--- src/rtl/wb_host_pkg.sv ---
// wb_host_pkg: shared state type, bus widths and default error word for the Wishbone host master
package wb_host_pkg;
    localparam int WB_AW = 32;
    localparam int WB_DW = 32;
    localparam int WB_SW = 4;
    localparam logic [WB_DW-1:0] ERR_DATA_DEFAULT = 32'hDEAD_BEEF;
    typedef enum logic [1:0] {IDLE, BUS, RESP} state_t;
endpackage

--- src/rtl/wb_timeout_ctr.sv ---
// wb_timeout_ctr: 16-bit saturating wait counter flagging the last allowed no-ack cycle
module wb_timeout_ctr #(
    parameter int unsigned TIMEOUT_CYCLES = 255
) (
    input  logic clk_i,
    input  logic rst_i,
    input  logic clear,
    input  logic enable,
    output logic expired
);
    localparam logic [15:0] LAST = 16'(TIMEOUT_CYCLES - 1);
    logic [15:0] count_q, count_d;
    always_comb count_d = clear ? '0 : (enable && count_q != '1) ? count_q + 16'd1 : count_q;
    always_ff @(posedge clk_i or posedge rst_i)
        if (rst_i) count_q <= '0;
        else count_q <= count_d;
    assign expired = enable && count_q == LAST;
endmodule

--- src/rtl/wb_host_master.sv ---
// wb_host_master: single-outstanding Wishbone classic initiator behind valid/ready command and response channels
module wb_host_master
    import wb_host_pkg::*;
#(
    parameter int unsigned       TIMEOUT_CYCLES = 255,
    parameter logic [WB_DW-1:0]  ERR_DATA       = ERR_DATA_DEFAULT
) (
    input  logic             wb_clk_i,
    input  logic             wb_rst_i,
    input  logic             cmd_valid,
    output logic             cmd_ready,
    input  logic             cmd_we,
    input  logic [WB_AW-1:0] cmd_adr,
    input  logic [WB_DW-1:0] cmd_dat,
    input  logic [WB_SW-1:0] cmd_sel,
    output logic             rsp_valid,
    input  logic             rsp_ready,
    output logic [WB_DW-1:0] rsp_dat,
    output logic             rsp_err,
    output logic             wbm_cyc_o,
    output logic             wbm_stb_o,
    output logic             wbm_we_o,
    output logic [WB_AW-1:0] wbm_adr_o,
    output logic [WB_DW-1:0] wbm_dat_o,
    output logic [WB_SW-1:0] wbm_sel_o,
    input  logic [WB_DW-1:0] wbm_dat_i,
    input  logic             wbm_ack_i,
    output logic             busy
);
    state_t           state_q, state_d;
    logic             cyc_q, cyc_d, we_q, we_d, err_q, err_d;
    logic [WB_AW-1:0] adr_q, adr_d;
    logic [WB_DW-1:0] dat_q, dat_d, rdat_q, rdat_d;
    logic [WB_SW-1:0] sel_q, sel_d;
    logic             accept, expired;

    assign accept = state_q == IDLE && cmd_valid;

    wb_timeout_ctr #(.TIMEOUT_CYCLES(TIMEOUT_CYCLES)) u_ctr (
        .clk_i   (wb_clk_i),
        .rst_i   (wb_rst_i),
        .clear   (accept),
        .enable  (state_q == BUS && !wbm_ack_i),
        .expired (expired)
    );

    always_comb begin
        state_d = state_q;
        cyc_d   = cyc_q;
        we_d    = we_q;
        adr_d   = adr_q;
        dat_d   = dat_q;
        sel_d   = sel_q;
        rdat_d  = rdat_q;
        err_d   = err_q;
        case (state_q)
            IDLE: if (cmd_valid) begin
                state_d = BUS;
                cyc_d   = 1'b1;
                we_d    = cmd_we;
                adr_d   = cmd_adr;
                dat_d   = cmd_dat;
                sel_d   = cmd_sel;
            end
            // ack is checked first so a last-cycle ack beats the timeout
            BUS: if (wbm_ack_i) begin
                state_d = RESP;
                cyc_d   = 1'b0;
                rdat_d  = we_q ? '0 : wbm_dat_i;
                err_d   = 1'b0;
            end else if (expired) begin
                state_d = RESP;
                cyc_d   = 1'b0;
                rdat_d  = we_q ? '0 : ERR_DATA;
                err_d   = 1'b1;
            end
            RESP: if (rsp_ready) state_d = IDLE;
            default: state_d = IDLE;
        endcase
    end

    always_ff @(posedge wb_clk_i or posedge wb_rst_i)
        if (wb_rst_i) begin
            state_q <= IDLE;
            cyc_q   <= 1'b0;
            we_q    <= 1'b0;
            adr_q   <= '0;
            dat_q   <= '0;
            sel_q   <= '0;
            rdat_q  <= '0;
            err_q   <= 1'b0;
        end else begin
            state_q <= state_d;
            cyc_q   <= cyc_d;
            we_q    <= we_d;
            adr_q   <= adr_d;
            dat_q   <= dat_d;
            sel_q   <= sel_d;
            rdat_q  <= rdat_d;
            err_q   <= err_d;
        end

    assign cmd_ready = state_q == IDLE;
    assign rsp_valid = state_q == RESP;
    assign busy      = state_q != IDLE;
    assign rsp_dat   = rdat_q;
    assign rsp_err   = err_q;
    assign wbm_cyc_o = cyc_q;
    assign wbm_stb_o = cyc_q;
    assign wbm_we_o  = we_q;
    assign wbm_adr_o = adr_q;
    assign wbm_dat_o = dat_q;
    assign wbm_sel_o = sel_q;
endmodule

--- config.mk ---
export PLATFORM = asap7
export DESIGN_NAME = wb_host_master
export DESIGN_NICKNAME = d
export VERILOG_FILES = /design/src/rtl/wb_host_pkg.sv /design/src/rtl/wb_timeout_ctr.sv /design/src/rtl/wb_host_master.sv
export SDC_FILE = /design/constraint.sdc
export NUM_CORES = 1
export LEC_CHECK = 0
export ABC_CLOCK_PERIOD_IN_PS = 330
export BUFFER_PORTS_ARGS = -buffer_cell BUFx2_ASAP7_75t_R
export CAP_MARGIN = 20
export CORE_MARGIN = 1.5
export CORE_UTILIZATION = 47
export CORNER = TC
export CTS_CLUSTER_SIZE = 16
export DETAILED_ROUTE_END_ITERATION = 6
export PLACE_DENSITY = 0.75
export SKIP_CTS_REPAIR_TIMING = 1
export SLEW_MARGIN = 20
export SYNTH_ARGS = -nofsm -noshare
export SYNTH_HDL_FRONTEND = slang
export SYNTH_SLANG_ARGS = --single-unit
--- constraint.sdc ---
# times in ps, capacitances in fF
create_clock -name wb_clk_i -period 330 [get_ports wb_clk_i]
set_input_delay 33 -clock wb_clk_i [delete_from_list [all_inputs] [get_ports wb_clk_i]]
set_output_delay 33 -clock wb_clk_i [all_outputs]
set_load 0.5 [all_outputs]
-- After elaboration in Yosys (flattened, before gate mapping)
Cells that the tools add are included.
- register bits after elaboration: 121
- latch bits: 0
- memory bits (writable): 0
- memory bits (read-only): 0
- output and inout bits: 107
- logic and storage cells: 48
- memories: 0
- add/subtract/negate cells: 1
- $mul: 0
- divide/modulo/power cells: 0
- magnitude comparators: 0
- equality and inequality tests: 7
- shifts and indexed selects: 0
- muxes and demuxes: 17
- bitwise logic cells: 0
- reductions and logical operators: 14
- operator list (operator ; count):
    $mux W32 ; 4
    $mux W16 ; 2
    $add A16 B1 Y16 const B ; 1
    $eq A16 B8 Y1 const B ; 1
    $ne A16 B16 Y1 const B ; 1
    $mux W2 ; 4
    $reduce_bool A2 Y1 ; 4
    $pmux W2 S3 ; 1
    $reduce_and A3 Y1 ; 2
    $mux W1 ; 5
    $logic_and A1 B1 Y1 ; 4
    $reduce_and A2 Y1 ; 2
    $ne A3 B3 Y1 const B ; 1
    $eq A2 B1 Y1 const B ; 1
    $eq A2 B2 Y1 const B ; 1
    $logic_not A2 Y1 ; 1
    $ne A2 B1 Y1 const B ; 1
    $ne A2 B2 Y1 const B ; 1
    $pmux W1 S2 ; 1
    $logic_not A1 Y1 ; 1

-- Logic depth before layout (Yosys ltp)
Gate-level depths: netlist of the first run.
- depth after elaboration: 6
- mapped depth: 8
- gate-level depth less buffers: 5

-- Cells and area by module
Synthesis of the first run repeated with hierarchy kept, for this count alone.
- cell total of the unflattened synthesis: 576
- area, all modules: 87.947 um^2
- modules (own cells, without submodules) (module ; instances ; cells an instance ; area each (um^2)):
    wb_host_master ; 1 ; 491 ; 75.160
    wb_timeout_ctr ; 1 ; 85 ; 12.787

-- Worst setup path after synthesis of the first run
Ideal clock, no wire load.
- path type: reg-to-reg
- from: register u_ctr.count_q[10]
- to: register u_ctr.count_q[1]
- library setup time: 18.8 ps
- arrival time: 287.5 ps
- required time: 311.2 ps
- setup slack: 23.7 ps
- cell stages (with the launch flop): 7
- path buffers: 1
- clock period less this slack: 306.3 ps
- cell sequence: DFFASRHQNx1 -> OR5x1 -> OR5x1 -> BUFx6f -> AOI21x1 -> OR2x2 -> AO21x2
- longest elaborated chain between the ends: 3
- RTL lines (item ; RTL line ; RTL):
    from (decl) ; wb_timeout_ctr.sv:12 ; logic [15:0] count_q, count_d;
    from (signal assigned) ; wb_timeout_ctr.sv:16 ; else count_q <= count_d;
    $ne A16 B16 Y1 ; wb_timeout_ctr.sv:13 ; always_comb count_d = clear ? '0 : (enable && count_q != '1) ? count_q + 16'd1 : count_q;
    $logic_and A1 B1 Y1 ; wb_timeout_ctr.sv:13 ;
    $reduce_bool A2 Y1 (no line) ; n/a ;
Every way passes these cells.
A chain may end at the register's enable or synchronous reset.

-- Final worst setup path of the first run
- from: register u_ctr.count_q[8]
- to: register rdat_q[24] (netlist: rsp_dat[24])
- longest elaborated chain between the ends: 4
- RTL lines (item ; RTL line ; RTL):
    $eq A16 B8 Y1 ; wb_timeout_ctr.sv:17 ; assign expired = enable && count_q == LAST;
    $logic_and A1 B1 Y1 ; wb_timeout_ctr.sv:17 ;
    $reduce_bool A2 Y1 (no line) ; n/a ;
    $reduce_and A2 Y1 (no line) ; n/a ;
    to (signal assigned) ; wb_host_master.sv:99 ; rdat_q <= rdat_d;
    to (decl) ; wb_host_master.sv:33 ; logic [WB_DW-1:0] dat_q, dat_d, rdat_q, rdat_d;
Every way passes these cells.

==> results of run 1 <==
-- worst register-to-register path, stage delays in order (launching register included) --
cell and delay [ps]:
DFFASRHQNx1 59, BUFx3 28, AND4x1 33, AND4x1 33, AND4x1 35, OAI21x1 12, BUFx3 41, AO22x1 43
BUFx2 19
-- area by class of cell --
cell class,instances,area (um2)
fillers,824,46.0
flip-flops and latches,121,45.9
repair buffers,428,31.9
multi-input cells,275,27.4
tie cells,121,5.29
inverters,120,5.28
clock buffers,27,5.16
well taps,96,2.80
clock inverters,3,0.262
-- worst min-delay path by stage --
stage,slack [ps],cells after the start,to,from
3_3_place_gp,56,2,rsp_dat[22],wbm_dat_i[22]
6_report,6,4,rsp_dat[17],wbm_dat_i[17]
5_1_grt,1,4,rsp_dat[8],wbm_dat_i[8]
2_1_floorplan,40,1,rsp_dat[14],wbm_dat_i[14]
3_5_place_dp,57,2,rsp_dat[22],wbm_dat_i[22]
4_1_cts,-33,2,rsp_dat[24],wbm_dat_i[24]
-- power by group through the flow --
stage	clock network [uW]	registers [uW]	logic, uW
finish	494	737	984
global placement	0	743	931
global route	513	745	1040
detailed placement	0	745	939
CTS	499	736	943
floorplan	0	749	630
-- per-stage QoR --
step	instances	util, %
3_5_place_dp	975	61.8
3_3_place_gp	975	61.8
4_1_cts	1005	65.0
2_1_floorplan	670	-
6_report	1191	72.9
5_1_grt	1191	72.9
-- registers in the layout, summed over array words and instances, names as in the netlist --
name	flops
state_q	2
rsp_dat	32
wbm_sel_o	4
u_ctr.count_q	16
wbm_adr_o	32
wbm_cyc_o	1
wbm_we_o	1
rsp_err	1
wbm_dat_o	32
-- per-layer routing --
layer | up-vias | GRT usage, % | share of wire [%]
M1 | 2716 | - | -
M2 | 3768 | 19.8 | 33
M3 | 556 | 16.7 | 49
M4 | 152 | 3.57 | 11
M5 | 0 | 4.71 | 6.5
M6 | 0 | 0 | 0
M7 | - | 0 | 0
-- Yosys cell counts --
cell type    number
AND2x2            7
AND3x1            6
AND4x1            9
AND5x1            1
AO21x1           34
AO21x2            1
AO22x1            8
AO32x1           24
AOI21x1           4
AOI22x1           1
BUFx2            26
BUFx3             5
BUFx6f            2
DFFASRHQNx1     121
INVx1           120
NAND2x1           2
NAND2x2           1
NOR2x1            5
NOR3x1            1
OA21x2           74
OA31x2            1
OAI21x1           6
OR2x2            73
OR3x1             4
OR4x1             6
OR5x1             3
TIEHIx1           1
XNOR2x2           4
-- cells by family (layout without fill, tap and decap cells) --
| logic type | after synthesis | after routing |
|---|---|---|
| compound gates | 153 | 153 |
| buf+inv | 153 | 578 |
| flops | 121 | 121 |
| simple gates | 118 | 118 |
| xor+xnor | 4 | 4 |
| other cells | 1 | 121 |
==> summary.md, run 1 <==
| Metric | Value |
|---|---|
| Post-Route WL | `2170 um` |
| R2R Path Start | `u_ctr.count_q[8]` |
| DP Area | `105 um2` |
| Std-Cell Rows | `48` |
| Vias/cell | `6.04` |
| Number of distinct library cells after synthesis | `28` |
| Critical Path Most Common Cell | `AND4x1` |
| CTS tree | `built` |
| Adder-Cell Fraction of Synth Area | `0%` |
| Worst setup SP type | `flop` |
| Relative slew slack | `45.4%` |
| Port bufs | `212` |
| Reg2reg end | `rsp_dat[24]` |
| Synth warnings | `1` |
| TritonCTS Buffers | `17` |
| Most frequent cells in the layout | `BUFx2, DFFASRHQNx1, TIEHIx1` |
| Core area | `170 um2` |
| GRT Total Usage | `9.03%` |
| Chip height | `16.1 um` |
| CTS root buf | `BUFx4` |
| First-pass GRT wire length | `3020 um` |
| Clock sink count | `121` |
| Total Neg Setup Slack | `0 ps` |
| Max Clock Freq | `3230 MHz` |
| Leading area contributor after synthesis | `DFFASRHQNx1` |
| R2r worst-path depth | `8` |
| Critical-path cell list | `BUFx3 > AND4x1 > AND4x1 > AND4x1 > OAI21x1 > BUFx3 > AO22x1 > BUFx2` |
| Largest family of logic cells by synthesized area | `compound AO/OA/AOI/OAI gates` |
| CP bufs+invs | `3` |
| DRT iter0 DRCs | `134` |
| CP endpoint kind | `flop` |
| Peak supply drop | `4.99 mV` |
| I/O pin count | `213` |
| Internal power | `1550 uW` |
| Hold crit path type | `input port to flop` |
| ANT cells | `0` |
| Actual slew at the worst max-slew pin | `175 ps` |
| DP HPWL | `1440 um` |
| CP max-delay cell | `DFFASRHQNx1` |
| # DRC | `0` |
| Vias | `7,192` |
| CP peak stage delay | `59 ps` |
| CP endpoint | `rsp_dat[24]` |
| Family with the most delay on the worst path | `simple AND/OR/NAND/NOR gates` |
| Setup Viol. Count Final | `0` |
| Overflow after GRT | `0` |
| Latest clock arrival within the worst-skew pair | `82 ps` |
| NetSw | `660 uW` |
| Worst Path Arrival | `385 ps` |
| Count of final max-slew check failures | `0` |
| Area grow syn2layout | `52.7%` |
| WL/cell | `1.82 um` |
| Clock Pin Slew Worst Setup and Hold Paths | `14 ps` |
| M4 WL | `248 um` |
| Syn_area_per_cell | `0.148 um2` |
| M2 wire length | `718 um` |
| Mapped cell area | `81.2 um2` |
| Simple-Gate Fraction of Synth Area | `13.3%` |
| Setup crit start | `u_ctr.count_q[8]` |
| Share of the synthesized area in the top cell type | `56.5%` |
| Final hold vios | `0` |
| Req. time, crit path | `405 ps` |
| Final GP Congestion | `0.560` |
| ANT nets after route | `0` |
| Largest net degree at the start of global routing | `75` |
| Fin Hold WS | `6.25 ps` |
| Vias in the first global route | `5,886` |
| Critical path peak fanout | `34` |
| Seq/Total Area, Yosys | `56.5%` |
| Comb pwr share | `44.4%` |
| H-tree Lvls | `4` |
| Dpl ws | `26.6 ps` |
| CTS max path bufs | `2` |
| Status | `finished clean` |
| Seq pwr share | `33.3%` |
| Final net count | `1,190` |
| Skew final | `5.25 ps` |
| Die area | `261 um2` |
| Post-synthesis compound-gate area fraction | `19.7%` |
| Worst Slack Setup Final | `20.2 ps` |
| Critical path type | `flop to flop` |
| DR pass1 iterations | `4` |
| Leakage power | `0.0934 uW` |
| Switching Share | `29.8%` |
| Power, Total | `2210 uW` |
| Area contributors post-synth | `DFFASRHQNx1, OA21x2, OR2x2` |
| Die X | `16.1 um` |
| Reg2Reg Setup Slack | `20 ps` |
| Initial Util | `47.8%` |
| Number of cells on the critical path | `8` |
| Detail Route M3 WL | `1060 um` |
| RSZ-0062 raised after global routing | `no` |
| Post-Synthesis Cells | `550` |
| Fin crit share | `93.9%` |
| Power per cell area | `17,900 nW/um2` |
| Xor/xnor share of the synthesized area | `0.790%` |
| Max-Cap Viols | `0` |
| Clock share of power | `22.3%` |
| FF+latch count, synth | `121` |
| Commonest non-fill, non-tap cell in the layout | `BUFx2` |
| Fraction of layout cells with a size suffix above 1 | `56.6%` |
| Post-route cell area | `124 um2` |
| Min cycle time layout | `310 ps` |
Note: power is estimated with default switching activity, not from simulation.
==> run 2, diff against run 1 <==
--- a/config.mk
+++ b/config.mk
@@ -6,7 +6,7 @@
 export NUM_CORES = 1
 export LEC_CHECK = 0
 export ABC_CLOCK_PERIOD_IN_PS = 330
-export BUFFER_PORTS_ARGS = -buffer_cell BUFx2_ASAP7_75t_R
+export BUFFER_PORTS_ARGS = -buffer_cell BUFx3_ASAP7_75t_R
 export CAP_MARGIN = 20
 export CORE_MARGIN = 1.5
 export CORE_UTILIZATION = 47
==> run 2 against run 1 <==
Effect of this change:
- routed wire length rose by 4.8%
- worst setup slack got worse by 13 ps
- clock-buffer cell count unchanged
- first-iteration DRC count increased by 87%
- die area stayed put
- combinational power grew 8%
- cell area is 1.8% higher
- largest power group unchanged
- non-clock buffer count decreased by 5
==> summary.md, run 2 (synthesis gave the netlist of run 1 again) <==
| Metric | Value |
|---|---|
| Chip height | `16.1 um` |
| Skew final | `4.83 ps` |
| Count of final max-slew check failures | `0` |
| Peak supply drop | `5.45 mV` |
| H-tree Lvls | `4` |
| Post-Route WL | `2270 um` |
| Overflow after GRT | `0` |
| Die area | `261 um2` |
| Worst setup SP type | `flop` |
| Setup Viol. Count Final | `0` |
| Commonest non-fill, non-tap cell in the layout | `BUFx3` |
| Most Crowded Layer GR | `M2` |
| Critical path type | `flop to flop` |
| Most frequent cells in the layout | `BUFx3, BUFx2, DFFASRHQNx1, TIEHIx1, INVx1` |
| Status | `finished clean` |
| Max-Cap Viols | `0` |
| GRT Total Usage | `9.21%` |
| Req. time, crit path | `392 ps` |
| M4 Use GR | `3.47%` |
| Leakage power | `0.0997 uW` |
| Std-Cell Rows | `48` |
| Die X | `16.1 um` |
| Critical path peak fanout | `9` |
| CTS max path bufs | `2` |
| Power per cell area | `17,900 nW/um2` |
| RSZ-0062 raised after global routing | `no` |
| DP Area | `108 um2` |
| CTS root buf | `BUFx4` |
| Clock sink count | `121` |
| I/O pin count | `213` |
| First-pass GRT wire length | `3110 um` |
| DP HPWL | `1520 um` |
| Clock Pin Slew Worst Setup and Hold Paths | `14 ps` |
| CP endpoint kind | `flop` |
| M3 Usage GRT | `17.3%` |
| Vias in the first global route | `5,959` |
| Final hold vios | `0` |
| WL/cell | `1.91 um` |
| Min cycle time layout | `322 ps` |
| Vias/cell | `6.10` |
| Final net count | `1,185` |
| Fin Hold WS | `2.61 ps` |
| Fin crit share | `97.7%` |
| Vias | `7,245` |
| TritonCTS Buffers | `17` |
| Largest net degree at the start of global routing | `63` |
| ANT nets after route | `0` |
| Max Clock Freq | `3100 MHz` |
| GRT M2 Usage | `20.3%` |
| Core area | `170 um2` |
| Actual slew at the worst max-slew pin | `199 ps` |
| Area grow syn2layout | `55.5%` |
| DR pass1 iterations | `4` |
| Worst Path Arrival | `384 ps` |
| Fraction of layout cells with a size suffix above 1 | `56.5%` |
| DRT iter0 DRCs | `250` |
| Total Neg Setup Slack | `0 ps` |
| Final GP Congestion | `0.596` |
| Port bufs | `212` |
| Relative slew slack | `37.9%` |
| CTS tree | `built` |
| ANT cells | `0` |
| Post-route cell area | `126 um2` |
| Initial Util | `47.8%` |
| Latest clock arrival within the worst-skew pair | `82 ps` |
| Hold crit path type | `input port to flop` |
| # DRC | `0` |
-- run 2: changes by cell type in the layout (fill, tap and decap cells not counted), sizes merged --
cell  delta
BUF      -5
INV      +2
-- run 2: worst paths after layout --
path	start	end	slack (ps)	depth (start not counted)
setup / recovery	u_ctr.count_q[12]	u_ctr.count_q[1]	8	5
hold / removal	rsp_ready	state_q[1]	3	5
setup reg to reg	u_ctr.count_q[12]	u_ctr.count_q[1]	8	5
hold reg to reg	rsp_err	rsp_err	63	1
max in group asynchronous	wb_rst_i	u_ctr.count_q[11]	234	5
min in group asynchronous	wb_rst_i	wbm_dat_o[0]	9	5
-- run 2: layout make-up --
class,instances,area [um2]
repair buffers,423,34.5
tie cells,121,5.29
fillers,763,43.8
well taps,96,2.80
multi-input cells,275,27.4
inverters,120,5.28
clock inverters,5,0.394
clock buffers,27,4.67
flip-flops and latches,121,45.9
-- run 2: power breakdown --
part           total, uW  internal (uW)  switching (uW)  leakage, uW
Clock                460            287             173      0.00714
Combinational       1060            620             441       0.0717
Sequential           740            679            61.3       0.0209
Total               2260           1590             675       0.0997
-- run 2: through the flow --
step / instances / setup WS (ps) / util, % / total power (uW)
after global placement: 971 / 22.5 / 63.3 / 1750
after floorplan: 670 / 23.7 / - / 1380
after detailed placement: 971 / 14.5 / 63.3 / 1760
after CTS: 1003 / 9.07 / 66.3 / 2220
after global routing: 1188 / 0.280 / 74.3 / 2340
final: 1188 / 7.52 / 74.3 / 2260
-- run 2: worst max-delay path: stages (launching register included) --
cell and delay, ps:
DFFASRHQNx1 62, OR5x1 57, OR5x1 77, AOI21x1 50
OR2x2 35, AO21x2 20
-- run 2: layer usage --
metal / up-vias / wire length [um]
M7: - / 0
M6: 0 / 0
M5: 0 / 139
M4: 154 / 240
M3: 581 / 1140
M2: 3802 / 748
M1: 2708 / -
==> run 3, diff against run 2 <==
--- a/config.mk
+++ b/config.mk
@@ -5,11 +5,12 @@
 export SDC_FILE = /design/constraint.sdc
 export NUM_CORES = 1
 export LEC_CHECK = 0
+export ABC_AREA = 1
 export ABC_CLOCK_PERIOD_IN_PS = 330
 export BUFFER_PORTS_ARGS = -buffer_cell BUFx3_ASAP7_75t_R
 export CAP_MARGIN = 20
 export CORE_MARGIN = 1.5
-export CORE_UTILIZATION = 47
+export CORE_UTILIZATION = 48
 export CORNER = TC
 export CTS_CLUSTER_SIZE = 16
 export DETAILED_ROUTE_END_ITERATION = 6
==> run 3 against run 2 <==
Effect of this change:
- the flow now finishes with violations (hold timing)
- cell area grew 8.9%
- power grew 8.1%
- register-to-register slack gained 9 ps
- sequential power grew 8.1%
- sequential share of layout area shrank 3.0 points
- critical endpoint is now rsp_dat[12]
==> summary.md, run 3 <==
| Metric | Value |
|---|---|
| RSZ-0062 raised after global routing | `no` |
| Count of final max-slew check failures | `0` |
| Dominant cell by count in the synthesized netlist | `INVx1` |
| Actual slew at the worst max-slew pin | `160 ps` |
| H-tree Lvls | `4` |
| Peak supply drop | `5.00 mV` |
| CTS tree | `built` |
| Post-synthesis compound-gate area fraction | `16.5%` |
| DP Area | `116 um2` |
| NetSw | `867 uW` |
| Req. time, crit path | `393 ps` |
| Worst Slack Setup Final | `16.3 ps` |
| Area contributors post-synth | `DFFASRHQNx1, AO21x1, NOR2x1` |
| Post-Synthesis Cells | `652` |
| Largest net degree at the start of global routing | `80` |
| Ys async rst share | `100%` |
| First-pass GRT wire length | `3110 um` |
| CP endpoint kind | `flop` |
| Area grow syn2layout | `51.6%` |
| Internal power | `1580 uW` |
| Critical path peak fanout | `49` |
| Min cycle time layout | `314 ps` |
| Vias/cell | `5.86` |
| Dpl ws | `32.7 ps` |
| ANT nets after route | `0` |
| Seq pwr share | `32.7%` |
| Clock Pin Slew Worst Setup and Hold Paths | `15 ps` |
| Power per cell area | `17,800 nW/um2` |
| Main synth FF type | `DFFASRHQNx1` |
| Largest family of logic cells by synthesized area | `simple AND/OR/NAND/NOR gates` |
| Post-route cell area | `137 um2` |
| Fin Hold WS | `-21.2 ps` |
| Mapped cell area | `90.7 um2` |
| Most frequent cells in the layout | `BUFx3, BUFx2, INVx1` |
| Vias in the first global route | `6,004` |
| Skew final | `6.92 ps` |
| Total Neg Setup Slack | `0 ps` |
| Clock share of power | `18.9%` |
| ANT cells | `0` |
| Critical-path cell list | `NOR2x1 > NAND2x2 > INVx1 > NAND3x1 > OAI21x1 > BUFx10 > AO21x1 > NAND2x1` |
| Switching Share | `35.5%` |
| Status | `finished with violations` |
| Vias | `7,683` |
| Commonest non-fill, non-tap cell in the layout | `BUFx3` |
| CTS max path bufs | `2` |
| Chip height | `16.7 um` |
| Worst Path Arrival | `377 ps` |
| Synth warnings | `1` |
| Syn_area_per_cell | `0.139 um2` |
| Final Non-Filler Cells | `1,312` |
| Port bufs | `212` |
| Die area | `280 um2` |
| Initial Util | `49.0%` |
| Leading area contributor after synthesis | `DFFASRHQNx1` |
| DP HPWL | `1510 um` |
| TritonCTS Buffers | `17` |
| Failing checks | `hold timing` |
| Comb pwr share | `48.4%` |
| DRT iter0 DRCs | `181` |
| Post-Route WL | `2320 um` |
| WL/cell | `1.77 um` |
| Clock sink count | `121` |
| Fraction of layout cells with a size suffix above 1 | `43.2%` |
| Core area | `185 um2` |
| Die X | `16.7 um` |
| Xor/xnor share of the synthesized area | `1.41%` |
| Placed Cells | `1,060` |
| Std-Cell Rows | `50` |
| Worst setup SP type | `flop` |
| Critical path type | `flop to flop` |
| Leakage power | `0.100 uW` |
| GRT Total Usage | `8.62%` |
| Adder-Cell Fraction of Synth Area | `0%` |
| CP peak stage delay | `73 ps` |
| CP max-delay cell | `DFFASRHQNx1` |
| Share of the synthesized area in the top cell type | `50.6%` |
| Seq/Total Area, Yosys | `50.6%` |
| CTS root buf | `BUFx4` |
| I/O pin count | `213` |
| Fin crit share | `95.1%` |
| # DRC | `0` |
| Number of distinct library cells after synthesis | `25` |
| Simple-Gate Fraction of Synth Area | `21.3%` |
| Power, Total | `2440 uW` |
| Final GP Congestion | `0.554` |
| Setup Viol. Count Final | `0` |
| Max-Cap Viols | `0` |
| Overflow after GRT | `0` |
| Post-synth top cells | `INVx1, DFFASRHQNx1, AO21x1` |
| Latest clock arrival within the worst-skew pair | `85 ps` |
| Relative slew slack | `50.0%` |
| Final hold vios | `26` |
| DR pass1 iterations | `4` |
| Hold crit path type | `input port to flop` |
| Max Clock Freq | `3190 MHz` |
| FF+latch count, synth | `121` |
| Final net count | `1,305` |
-- run 3: cell types whose count changed after synthesis, sizes merged, moves of 22 or more --
cell	before	now
NOR2	5	89
OR2	73	0
AO21	35	95
NAND2	3	51
OA21	74	26
NAND3	0	27
AO32	24	0
OAI21	6	28
-- run 3: layout make-up --
cell class	count	area, um2
clock buffer	18	3.57
multi-input combinational	354	35.6
sequential	121	45.9
tie	121	5.29
timing repair buffer	447	36.4
inverter	137	6.05
clock inverter	14	1.84
fill	860	47.7
tap	100	2.92
-- run 3: worst max-delay path, delay by kind of cell, from the launching register on --
family                 cells  cell delay [ps]
flip-flops                 1               73
AO/OA/AOI/OAI              2               55
buffers and inverters      2               56
AND/OR/NAND/NOR            4               87
-- run 3: per-stage QoR --
stage	hold slack, ps	util [%]
6_report	-21.2	74.3
3_3_place_gp	56.1	62.7
4_1_cts	-35.5	65.6
2_1_floorplan	40.9	-
3_5_place_dp	56.4	62.7
5_1_grt	-25.1	74.3
-- run 3: cells by family (layout without fill, tap and decap cells) --
group | after synthesis | in the layout
XOR/XNOR | 8 | 8
flip-flops | 121 | 121
AND/OR/NAND/NOR | 191 | 191
other | 1 | 121
AO/OA/AOI/OAI | 155 | 155
buffers and inverters | 176 | 616
-- run 3: final timing paths --
path,startpoint,end,slack (ps),depth (start not counted)
min in group asynchronous,wb_rst_i,rsp_dat[8],9,4
hold / removal,wbm_dat_i[20],rsp_dat[20],-21,4
max in group asynchronous,wb_rst_i,wbm_adr_o[20],219,5
setup reg to reg,u_ctr.count_q[4],rsp_dat[12],16,8
setup / recovery,u_ctr.count_q[4],rsp_dat[12],16,8
hold reg to reg,rsp_dat[4],rsp_dat[4],56,1
-- run 3: metal layers --
metal | share of wire [%] | global-route usage (%) | wire [um] | up-vias
M1 | - | - | - | 2978
M2 | 33 | 18.1 | 757 | 4056
M3 | 51 | 15.4 | 1180 | 484
M4 | 9.3 | 4.03 | 217 | 161
M5 | 7.4 | 5.47 | 172 | 2
M6 | 0 | 0 | 0 | 2
M7 | 0 | 0 | 0 | -
-- run 3: power by group through the flow --
stage,registers (uW),logic (uW),clock network (uW)
after global placement,803,989,0
final,800,1180,461
after CTS,796,1000,466
after detailed placement,803,1000,0
after global routing,811,1240,482
after floorplan,787,655,0
